[config.mk]
export PLATFORM = ihp-sg13g2
export DESIGN_NAME = fetch_stage
export DESIGN_NICKNAME = d
export VERILOG_FILES = /design/src/rtl/cpu_types_pkg.sv /design/src/rtl/fetch_hold_buf.sv /design/src/rtl/fetch_stage.sv
export SDC_FILE = /design/constraint.sdc
export NUM_CORES = 1
export LEC_CHECK = 0
export ABC_AREA = 1
export BUFFER_PORTS_ARGS = -buffer_cell sg13g2_buf_1
export CORE_AREA = 24 24 198 270
export DETAILED_ROUTE_END_ITERATION = 10
export DIE_AREA = 0 0 222 294
export PLACE_DENSITY = 0.64
export SYNTH_ARGS = -nofsm -noshare
export SYNTH_HDL_FRONTEND = slang
export SYNTH_SLANG_ARGS = --single-unit
[constraint.sdc]
create_clock -name CLK -period 7.56 [get_ports CLK]
set_input_delay 1.512 -clock CLK [delete_from_list [all_inputs] [get_ports CLK]]
set_output_delay 1.512 -clock CLK [all_outputs]
set_load 0.005 [all_outputs]
[src/rtl/cpu_types_pkg.sv]
// Shared core types: machine word, fetch FSM encoding and the IF/ID latch layout.
package cpu_types_pkg;

    typedef logic [31:0] word_t;

    localparam logic [1:0] ST_FETCH  = 2'd0;
    localparam logic [1:0] ST_HOLD   = 2'd1;
    localparam logic [1:0] ST_HALTED = 2'd2;

    typedef enum logic [1:0] {
        FETCH  = ST_FETCH,
        HOLD   = ST_HOLD,
        HALTED = ST_HALTED
    } fetch_state_t;

    typedef struct packed {
        word_t npc;
        word_t instr;
        logic  valid;
    } ifid_t;

    function automatic word_t pc_plus4(input word_t pc);
        return pc + 32'd4;
    endfunction

endpackage

[src/rtl/fetch_hold_buf.sv]
// One-entry holding slot for an instruction fetched while decode is stalled.
module fetch_hold_buf
    import cpu_types_pkg::*;
(
    input  logic  CLK,
    input  logic  RST,
    input  logic  load,
    input  logic  clear,
    input  word_t load_instr,
    input  word_t load_npc,
    output logic  valid,
    output word_t instr,
    output word_t npc
);

    always_ff @(posedge CLK or posedge RST) begin
        // NOTE: the payload is reset as well as the valid bit, so a discarded
        // slot never carries X or a stale word into IF/ID.
        if (RST) begin
            valid <= 1'b0;
            instr <= '0;
            npc   <= '0;
        end else if (clear) begin
            valid <= 1'b0;
            instr <= '0;
            npc   <= '0;
        end else if (load) begin
            valid <= 1'b1;
            instr <= load_instr;
            npc   <= load_npc;
        end
    end

endmodule

[src/rtl/fetch_stage.sv]
// Instruction fetch: owns the PC, talks to the icache and drives the IF/ID latch.
module fetch_stage
    import cpu_types_pkg::*;
#(
    parameter word_t PC_INIT = 32'h0000_0000
) (
    input  logic  CLK,
    input  logic  RST,
    input  logic  ihit,
    input  word_t imemload,
    output logic  imemREN,
    output word_t imemaddr,
    input  logic  stall_in,
    input  logic  flush_in,
    input  logic  redirect_valid,
    input  word_t redirect_pc,
    input  logic  halt_in,
    output word_t npc_out,
    output word_t imemload_out,
    output logic  valid_out
);

    fetch_state_t state_q, state_d;
    word_t        pc_q, pc_d;
    logic         pend_valid_q, pend_valid_d;
    word_t        pend_pc_q, pend_pc_d;
    ifid_t        ifid_q, ifid_d;

    logic  buf_load, buf_clear, buf_valid;
    word_t buf_instr, buf_npc;
    word_t pc_next4;

    assign pc_next4 = pc_plus4(pc_q);

    fetch_hold_buf u_hold_buf (
        .CLK        (CLK),
        .RST        (RST),
        .load       (buf_load),
        .clear      (buf_clear),
        .load_instr (imemload),
        .load_npc   (pc_next4),
        .valid      (buf_valid),
        .instr      (buf_instr),
        .npc        (buf_npc)
    );

    always_comb begin
        // NOTE: every output of this block gets a default first, so no path
        // can leave one unassigned and infer a latch.
        state_d      = state_q;
        pc_d         = pc_q;
        pend_valid_d = pend_valid_q;
        pend_pc_d    = pend_pc_q;
        buf_load     = 1'b0;
        buf_clear    = 1'b0;

        // IF/ID baseline: squash on flush, freeze on stall, otherwise a bubble.
        if (flush_in)      ifid_d = '0;
        else if (stall_in) ifid_d = ifid_q;
        else               ifid_d = '0;

        if (halt_in) begin
            state_d      = HALTED;
            ifid_d       = '0;
            buf_clear    = 1'b1;
            pend_valid_d = 1'b0;
            pend_pc_d    = '0;
        end else begin
            case (state_q)
                FETCH: begin
                    if (ihit) begin
                        if (redirect_valid) begin
                            pc_d         = redirect_pc;
                            pend_valid_d = 1'b0;
                        end else if (pend_valid_q) begin
                            pc_d         = pend_pc_q;
                            pend_valid_d = 1'b0;
                        end else if (flush_in) begin
                            // Word squashed with no new target: refetch the same PC.
                            pc_d = pc_q;
                        end else if (stall_in) begin
                            buf_load = 1'b1;
                            pc_d     = pc_next4;
                            state_d  = HOLD;
                        end else begin
                            ifid_d = '{npc: pc_next4, instr: imemload, valid: 1'b1};
                            pc_d   = pc_next4;
                        end
                    end else if (redirect_valid) begin
                        // The miss keeps its address; the target is applied on its hit.
                        pend_valid_d = 1'b1;
                        pend_pc_d    = redirect_pc;
                    end
                end
                HOLD: begin
                    if (redirect_valid || flush_in) begin
                        buf_clear    = 1'b1;
                        pend_valid_d = 1'b0;
                        if (redirect_valid) pc_d = redirect_pc;
                        state_d = FETCH;
                    end else if (!stall_in && buf_valid) begin
                        ifid_d    = '{npc: buf_npc, instr: buf_instr, valid: 1'b1};
                        buf_clear = 1'b1;
                        state_d   = FETCH;
                    end
                end
                default: begin
                    ifid_d = '0;
                end
            endcase
        end
    end

    always_ff @(posedge CLK or posedge RST) begin
        // NOTE: non-blocking assignments here, so every register samples the
        // pre-edge values computed above regardless of statement order.
        if (RST) begin
            state_q      <= FETCH;
            pc_q         <= PC_INIT;
            pend_valid_q <= 1'b0;
            pend_pc_q    <= '0;
            ifid_q       <= '0;
        end else begin
            state_q      <= state_d;
            pc_q         <= pc_d;
            pend_valid_q <= pend_valid_d;
            pend_pc_q    <= pend_pc_d;
            ifid_q       <= ifid_d;
        end
    end

    assign imemaddr     = pc_q;
    assign imemREN      = (state_q == FETCH);
    assign npc_out      = ifid_q.npc;
    assign imemload_out = ifid_q.instr;
    assign valid_out    = ifid_q.valid;

endmodule
==> results of run 1 <==
## power by group
| part | total, uW | internal (uW) | switching [uW] |
|---|---|---|---|
| clock | 952 | 630 | 321 |
| sequential | 1450 | 1430 | 19.0 |
| combinational | 126 | 40.2 | 86.2 |
## registers in the layout (all words and copies together), names as in the netlist, 2 cells and up
| register | flops |
|---|---|
| imemload_out | 32 |
| u_hold_buf.npc | 32 |
| imemaddr | 32 |
| npc_out | 32 |
| state_q | 2 |
| pend_pc_q | 32 |
| u_hold_buf.instr | 32 |
## stage by stage
stage | setup WS (ns) | util
floorplan | 2.50 | -
CTS | 4.44 | 0.471
finish | 4.40 | 0.471
detailed placement | 4.16 | 0.434
global placement | 4.26 | 0.434
global route | 3.98 | 0.471
## path summary, 6_finish.rpt
path | startpoint | end | depth (start not counted)
min in group asynchronous | RST | npc_out[24]$_DFF_PP0_ | 2
max in group asynchronous | RST | imemaddr[4]$_DFFE_PP0P_ | 7
min | u_hold_buf.npc[15]$_DFFE_PP0P_ | u_hold_buf.npc[15]$_DFFE_PP0P_ | 2
max | imemaddr[2]$_DFFE_PP0P_ | npc_out[29]$_DFF_PP0_ | 15
max reg2reg | imemaddr[2]$_DFFE_PP0P_ | npc_out[29]$_DFF_PP0_ | 15
min reg2reg | u_hold_buf.npc[15]$_DFFE_PP0P_ | u_hold_buf.npc[15]$_DFFE_PP0P_ | 2
## worst min-delay path, delay by kind of cell (launching register included)
family,cells,cell delay [ns]
AO/OA/AOI/OAI,1,0.04
flip-flops,1,0.18
AND/OR/NAND/NOR,1,0.04
## cells in the final DEF (no fill, tap or decap)
cell      count
buf_16       16
nor3_1       12
a221oi_1      1
a21o_1        3
nand3b_1      1
buf_8        33
nor2b_1       4
nand3_1      19
xnor2_1      13
inv_1       149
a22oi_1      89
nand2b_1      3
dfrbpq_1    197
o21ai_1     135
buf_1       288
nor2_1       29
nand4_1       8
nor3_2        5
a21oi_1     131
nand2_1     178
xor2_1        1
and2_1        8
## cells by family (layout without fill, tap and decap cells)
group | after synthesis | in the layout | share of synthesized area
xor gates and xnor gates | 14 | 14 | 0.0122
AOI/OAI and AO/OA | 359 | 359 | 0.206
DFF | 197 | 197 | 0.578
buffers and inverters | 213 | 486 | 0.0780
and+or+nand+nor | 267 | 267 | 0.126
## final cells by class
type                       count  area (um2)  area share
sequential                   197        9650       0.488
clock inverter                 5        27.2     0.00137
clock buffer                  49        1500      0.0760
multi-input combinational    640        5740       0.290
timing repair buffer         288        2090       0.106
inverter                     144         784      0.0396
## metal layers
metal / GRT usage / part of all wire / up-vias
Metal5: 0 / 0 / -
Metal4: 0.00276 / 0.038 / 0
Metal3: 0.127 / 0.45 / 220
Metal2: 0.197 / 0.51 / 3880
Metal1: - / - / 4237
==> results.sh, run 1 <==
export IMPL_status="complete, but fails checks"
export IMPL_violations="max-fanout violations"
export IMPL_path_clk_slew_ns=0.03
export IMPL_drc=0
export IMPL_crit_fanout=8
export IMPL_grt_overflow=0
export IMPL_drv_slew=0
export IMPL_critPathKind="reg2reg"
export IMPL_synth_top_cell_by_area="dfrbpq_1"
export IMPL_area_delta_synth_final_pct=18.6
export IMPL_critPathTopFamily="simple AND/OR/NAND/NOR gates"
export IMPL_drt_iter0_drc=493
export IMPL_root_buffer="buf_8"
export IMPL_nWellTaps=0
export IMPL_numCtsBuffers=49
export IMPL_synth_common_cells="dfrbpq_1, nand2_1, inv_1"
export IMPL_drtAntennaViolNets=0
export IMPL_fill_cells=2508
export IMPL_clock_latency_ns=0.38
export IMPL_clock_sinks=197
export IMPL_max_slew_margin=0.814
export IMPL_yosysSeqAreaShare=0.578
export IMPL_std_cell_rows=64
export IMPL_synthCells=1050
export IMPL_power_uw=2530
export IMPL_synth_area_mm2=0.0167
export IMPL_power_leakage_uw=1.48
export IMPL_max_freq_ghz=0.316
export IMPL_grt_pass1_wl_um=59400
export IMPL_cts_setup_buffers=0
export IMPL_ir_drop_uv=5090
export IMPL_hold_ws_ns=0.287
export IMPL_cts_max_level=5
export IMPL_crit_buf_inv=0
export IMPL_stdcell_area_mm2=0.0198
export IMPL_critPathRequiredTime_ns=7.81
export IMPL_start_kind="register"
export IMPL_first_global_vias=8482
export IMPL_core_mm2=0.0420
export IMPL_antenna_found_initial=0
export IMPL_cpMostUsedCell="nor3_2"
export IMPL_r2r_setup_slack_ns=4.40
export IMPL_cp_cell_sequence="nand3_1 -> nor3_2 -> nand4_1 -> nor3_2 -> nand4_1 -> nor3_2 -> nand4_1 -> nor3_2 -> nand4_1 -> nor3_2 -> nand3_1 -> nand2_1 -> nor2b_1 -> o21ai_1 -> a21oi_1"
export IMPL_synth_flop_cell="dfrbpq_1"
export IMPL_via_per_inst=6.30
export IMPL_fin_crit_sh=0.418
export IMPL_yosys_warnings=1
export IMPL_rsz0062_at_grt="no"
export IMPL_vias=8337
export IMPL_synth_top_area_share=0.578
export IMPL_clock_path_buffers=3
export IMPL_die_w_um=222
export IMPL_ctsHoldBuffers=0
export IMPL_dieArea_mm2=0.0653
export IMPL_endpoint_kind="register"
export IMPL_antenna_cells=0
export IMPL_setup_viol=0
export IMPL_ctsResizeCount=0
export IMPL_yosys_register_bits=197
export IMPL_portBuffers=168
export IMPL_wl_per_cell_um=29.8
export IMPL_grt_total_usage=0.0798
export IMPL_synth_area_leaders="dfrbpq_1, nand2_1, o21ai_1"
export IMPL_drv_fanout=1
export IMPL_clock_skew_ns=0.00685
export IMPL_syn_nets=1121
export IMPL_metal4_length_um=1500
export IMPL_tns_ns=0
export IMPL_dr_wl_metal3_um=17800
export IMPL_io_pins=169
export IMPL_cpPeakStageDelay_ns=0.28
export IMPL_wirelength_um=39400
export IMPL_dr_pass1_iters=5
export IMPL_dp_hpwl_um=31400
export IMPL_fin_nets=1391
export IMPL_period_minus_slack_ns=3.16
export IMPL_drt_metal2_wl_um=20200
export IMPL_final_cells=1323
export IMPL_yosysMostFrequentCell="dfrbpq_1"
export IMPL_cp_arrival_ns=3.42
export IMPL_cts_tree="built"
export IMPL_die_h_um=294
export IMPL_layout_drive_gt1_share=0.0408
export IMPL_initial_core_util=0.397
export IMPL_min_path_type="reg2reg"
export IMPL_dp_cells=1269
export IMPL_p_per_area_mw_per_mm2=128
export IMPL_drv_cap=0
export IMPL_hold_violations=0
export IMPL_placed_cell_area_mm2=0.0183
export IMPL_tightestPinTransition_ns=0.466
export IMPL_grt_max_degree=17
export IMPL_synth_distinct_cells=21
export IMPL_syn_avg_cell_area_um2=15.9
export IMPL_routabilityCongestion=0.507
export IMPL_slowest_stage="nand4_1"
Note: power is estimated with default switching activity, not from simulation.
==> run 2, diff against run 1 <==
Settings changed: PLACE_DENSITY 0.64 to 0.66.
Clock period 7.56 ns to 2.9 ns, I/O delays scaled along.
==> results.sh, run 2 (synthesis gave the netlist of run 1 again) <==
export IMPL_grt_max_degree=17
export IMPL_tns_ns=0
export IMPL_drtAntennaViolNets=0
export IMPL_initial_core_util=0.397
export IMPL_dr_pass1_iters=4
export IMPL_portBuffers=168
export IMPL_std_cell_rows=64
export IMPL_cp_cell_sequence="nand3_1 -> nor3_2 -> nand4_1 -> buf_2 -> nor3_2 -> nand4_1 -> buf_2 -> nor3_2 -> nand4_1 -> nor3_2 -> nand4_1 -> buf_2 -> nor3_2 -> buf_1 -> nand2_1 -> nand2_1 -> nand2_1 -> nor2b_1 -> o21ai_1 -> a21oi_1"
export IMPL_start_kind="register"
export IMPL_cp_arrival_ns=2.97
export IMPL_cts_max_level=5
export IMPL_fill_cells=2511
export IMPL_period_minus_slack_ns=2.72
export IMPL_numCtsBuffers=49
export IMPL_setup_viol=0
export IMPL_tightestPinTransition_ns=0.425
export IMPL_clock_skew_ns=0.0118
export IMPL_first_global_vias=8485
export IMPL_clock_latency_ns=0.38
export IMPL_layout_commonest_cell="buf_1"
export IMPL_max_freq_ghz=0.367
export IMPL_nWellTaps=0
export IMPL_hold_ws_ns=0.288
export IMPL_fin_crit_sh=0.939
export IMPL_r2r_setup_slack_ns=0.18
export IMPL_grt_total_usage=0.0810
export IMPL_topRoutingLayerUsed="Metal5"
export IMPL_die_h_um=294
export IMPL_stdcell_area_mm2=0.0200
export IMPL_io_pins=169
export IMPL_dp_hpwl_um=31500
export IMPL_antenna_found_initial=0
export IMPL_placed_cell_area_mm2=0.0183
export IMPL_routabilityCongestion=0.525
export IMPL_p_per_area_mw_per_mm2=330
export IMPL_area_delta_synth_final_pct=19.5
export IMPL_mostFrequentLayoutCells="buf_1, dfrbpq_1, nand2_1, inv_1, o21ai_1"
export IMPL_multi_input_area_mm2=0.00577
export IMPL_crit_fanout=6
export IMPL_clock_sinks=197
export IMPL_critPathRequiredTime_ns=3.14
export IMPL_hold_violations=0
export IMPL_critPathKind="reg2reg"
export IMPL_drv_cap=0
export IMPL_ir_drop_uv=4590
export IMPL_drv_slew=0
export IMPL_fin_nets=1404
export IMPL_layout_drive_gt1_share=0.0554
export IMPL_root_buffer="buf_8"
export IMPL_core_mm2=0.0420
export IMPL_path_clk_slew_ns=0.03
export IMPL_metal4_length_um=1330
export IMPL_grt_overflow=0
export IMPL_slowest_stage="dfrbpq_1"
export IMPL_dr_wl_metal3_um=17500
export IMPL_via_per_inst=6.21
export IMPL_grt_pass1_wl_um=59900
export IMPL_antenna_cells=0
export IMPL_dieArea_mm2=0.0653
export IMPL_cpMostUsedCell="nor3_2"
export IMPL_die_w_um=222
export IMPL_status="complete, but fails checks"
export IMPL_vias=8301
export IMPL_clock_path_buffers=3
export IMPL_drt_metal2_wl_um=20900
export IMPL_cts_tree="built"
export IMPL_min_path_type="reg2reg"
export IMPL_drt_iter0_drc=488
export IMPL_max_slew_margin=0.830
export IMPL_crit_buf_inv=4
export IMPL_endpoint_kind="register"
export IMPL_wirelength_um=39700
export IMPL_critPathTopFamily="simple AND/OR/NAND/NOR gates"
export IMPL_violations="max-fanout violations"
export IMPL_power_uw=6580
export IMPL_wl_per_cell_um=29.7
export IMPL_regArea_mm2=0.00965
export IMPL_power_leakage_uw=1.47
export IMPL_drc=0
export IMPL_drv_fanout=1
export IMPL_cpPeakStageDelay_ns=0.23
-- run 2: cell types whose count changed in the layout (fill, tap and decap cells not counted) --
cell	delta
inv_1	-1
buf_4	+1
buf_1	-2
buf_2	+14
nor3_2	+4
nor3_1	-4
inv_2	+1
-- run 2: metal layers --
metal   vias to the layer above  global-route usage
Metal5                        -                   0
Metal4                        2             0.00303
Metal3                      181               0.125
Metal2                     3861               0.205
Metal1                     4257                   -
-- run 2: path summary, 6_finish.rpt --
check                                            startpoint                               end  depth (start not counted)
setup / recovery                    imemaddr[3]$_DFFE_PP0P_             npc_out[29]$_DFF_PP0_                         20
max in group asynchronous                               RST        imemload_out[23]$_DFF_PP0_                          5
min in group asynchronous                               RST    u_hold_buf.npc[26]$_DFFE_PP0P_                          2
hold / removal             u_hold_buf.instr[29]$_DFFE_PP0P_  u_hold_buf.instr[29]$_DFFE_PP0P_                          2
hold reg to reg            u_hold_buf.instr[29]$_DFFE_PP0P_  u_hold_buf.instr[29]$_DFFE_PP0P_                          2
setup reg to reg                    imemaddr[3]$_DFFE_PP0P_             npc_out[29]$_DFF_PP0_                         20
-- run 2: cell type report --
class	instances	share of cell area
inverter	144	0.0394
clock buffer	49	0.0754
clock inverter	5	0.00136
multi-input combinational	640	0.289
sequential	197	0.484
timing repair buffer	301	0.111
-- run 2: power by group --
group | total [uW] | switching [uW] | internal (uW)
Sequential | 3780 | 44.3 | 3730
Clock | 2470 | 822 | 1640
Combinational | 339 | 231 | 108
-- run 2: through the flow --
step,instances,worst slack (ns),utilization
final,1336,0.177,0.475
after global routing,1336,-0.0298,0.475
after CTS,1326,0.0548,0.472
after detailed placement,1272,0.0836,0.436
after global placement,1272,0.177,0.436
after floorplan,1050,0.416,-
-- run 2: worst register-to-register path, stage by stage (launching register included) --
cell	delay [ns]
dfrbpq_1	0.23
nand3_1	0.18
nor3_2	0.12
nand4_1	0.13
buf_2	0.12
nor3_2	0.16
nand4_1	0.14
buf_2	0.12
nor3_2	0.11
nand4_1	0.17
nor3_2	0.17
nand4_1	0.13
buf_2	0.12
nor3_2	0.17
buf_1	0.11
nand2_1	0.05
nand2_1	0.04
nand2_1	0.08
nor2b_1	0.09
o21ai_1	0.07
a21oi_1	0.08
-- run 2: timing repair --
item                                    in CTS  in global routing
setup buffers                                0                 10
endpoints found under the setup margin       0                 18
hold buffers                                 0                  0
resized for setup                            0                  4
endpoints found under the hold margin        0                  0
==> run 3, diff against run 2 <==
Settings changed: CORE_AREA 24 24 198 270 to 24 24 178 243, DIE_AREA 0 0 222 294 to 0 0 202 267, PLACE_DENSITY 0.66 to 0.81.
==> results.sh, run 3 (synthesis gave the netlist of run 1 again) <==
export IMPL_fin_crit_sh=0.929
export IMPL_tns_ns=0
export IMPL_grt_pass1_wl_um=58800
export IMPL_slowest_stage="dfrbpq_1"
export IMPL_period_minus_slack_ns=2.69
export IMPL_layout_commonest_cell="buf_1"
export IMPL_cp_arrival_ns=2.94
export IMPL_crit_fanout=6
export IMPL_grt_max_degree=17
export IMPL_wl_per_cell_um=28.5
export IMPL_crit_buf_inv=3
export IMPL_clock_skew_ns=0.0128
export IMPL_dr_pass1_iters=5
export IMPL_cp_cell_sequence="nand2_1 -> nor3_1 -> nand4_1 -> buf_2 -> nor3_1 -> nand4_1 -> buf_2 -> nor3_1 -> nand4_1 -> buf_2 -> nor3_2 -> nand3_1 -> nor3_2 -> nand3_1 -> nor3_1 -> nand3_1 -> a21o_1 -> a21oi_1"
export IMPL_min_path_type="reg2reg"
export IMPL_placed_cell_area_mm2=0.0183
export IMPL_final_util=0.604
export IMPL_routabilityCongestion=0.526
export IMPL_path_clk_slew_ns=0.03
export IMPL_wirelength_um=38300
export IMPL_setup_ws_ns=0.206
export IMPL_die_h_um=267
export IMPL_cts_tree="built"
export IMPL_ir_drop_uv=3530
export IMPL_p_per_area_mw_per_mm2=329
export IMPL_nWellTaps=0
export IMPL_drtAntennaViolNets=0
export IMPL_first_global_vias=8429
export IMPL_io_pins=169
export IMPL_drc=0
export IMPL_tightestPinTransition_ns=0.419
export IMPL_critPathTopFamily="simple AND/OR/NAND/NOR gates"
export IMPL_antenna_found_initial=0
export IMPL_cts_max_level=5
export IMPL_setup_viol=0
export IMPL_grt_total_usage=0.0934
export IMPL_power_uw=6580
export IMPL_drv_cap=0
export IMPL_power_leakage_uw=0.928
export IMPL_portBuffers=168
export IMPL_clock_latency_ns=0.38
export IMPL_clock_path_buffers=3
export IMPL_place_ws_ns=0.134
export IMPL_critPathRequiredTime_ns=3.15
export IMPL_std_cell_rows=57
export IMPL_antenna_cells=0
export IMPL_hold_violations=0
export IMPL_violations="max-fanout violations"
export IMPL_start_kind="register"
export IMPL_status="complete, but fails checks"
export IMPL_initial_core_util=0.504
export IMPL_ctsHoldBuffers=0
export IMPL_endpoint_kind="register"
export IMPL_critPathKind="reg2reg"
export IMPL_stdcell_area_mm2=0.0200
export IMPL_dieArea_mm2=0.0539
export IMPL_drv_fanout=1
export IMPL_clock_sinks=197
export IMPL_drt_iter0_drc=584
export IMPL_layout_drive_gt1_share=0.0506
export IMPL_root_buffer="buf_8"
export IMPL_numCtsBuffers=49
export IMPL_die_w_um=202
export IMPL_fin_nets=1411
export IMPL_core_mm2=0.0331
export IMPL_max_freq_ghz=0.371
export IMPL_dp_hpwl_um=29900
export IMPL_grt_overflow=0
export IMPL_area_delta_synth_final_pct=19.8
export IMPL_mostFrequentLayoutCells="buf_1, dfrbpq_1, nand2_1, inv_1, o21ai_1"
export IMPL_drv_slew=0
export IMPL_vias=8470
export IMPL_cpMostUsedCell="nor3_1"
export IMPL_cpPeakStageDelay_ns=0.23
export IMPL_via_per_inst=6.31
export IMPL_max_slew_margin=0.833
[run 3: timing repair]
action,4_1_cts,5_1_grt
setup buffers,0,12
endpoints found under the setup margin,0,18
gates resized for setup,0,2
[run 3: area by class of cell]
type                       instances  area, um2
fill                            1713      13100
sequential                       197       9650
multi-input combinational        640       5750
timing repair buffer             308       2270
clock buffer                      49       1500
inverter                         144        786
clock inverter                     5       27.2
[run 3: power by group]
group          internal, uW  total, uW  switching, uW
sequential             3730       3780           46.1
clock                  1640       2460            816
combinational           108        338            229
[run 3: worst register-to-register path, stage delays in order, from the launching register on]
cell      delay, ns
dfrbpq_1       0.23
nand2_1        0.09
nor3_1         0.16
nand4_1        0.14
buf_2          0.11
nor3_1         0.13
nand4_1        0.14
buf_2          0.12
nor3_1         0.18
nand4_1        0.16
buf_2          0.12
nor3_2         0.09
nand3_1        0.13
nor3_2         0.13
nand3_1        0.17
nor3_1         0.12
nand3_1        0.14
a21o_1         0.15
a21oi_1        0.06
[run 3: layer usage]
metal,wire (um),GRT usage
Metal5,0,0
Metal4,1960,0.00522
Metal3,16500,0.140
Metal2,19800,0.240
[run 3: final timing paths]
kind                                                    start                             end  slack [ns]  cells after the start
max in group asynchronous                                 RST   u_hold_buf.npc[0]$_DFFE_PP0P_        1.61                      6
worst min-delay path            u_hold_buf.npc[6]$_DFFE_PP0P_   u_hold_buf.npc[6]$_DFFE_PP0P_        0.29                      2
worst max register to register        imemaddr[2]$_DFFE_PP0P_           npc_out[31]$_DFF_PP0_        0.21                     18
min in group asynchronous                                 RST  u_hold_buf.npc[18]$_DFFE_PP0P_        0.49                      2
worst min register to register  u_hold_buf.npc[6]$_DFFE_PP0P_   u_hold_buf.npc[6]$_DFFE_PP0P_        0.29                      2
worst max-delay path                  imemaddr[2]$_DFFE_PP0P_           npc_out[31]$_DFF_PP0_        0.21                     18
[run 3: stage by stage]
stage,hold WS (ns),std cells
final,0.289,1343
after global routing,0.303,1343
after CTS,0.291,1331
after detailed placement,0.282,1277
after global placement,0.277,1277
after floorplan,0.268,1050
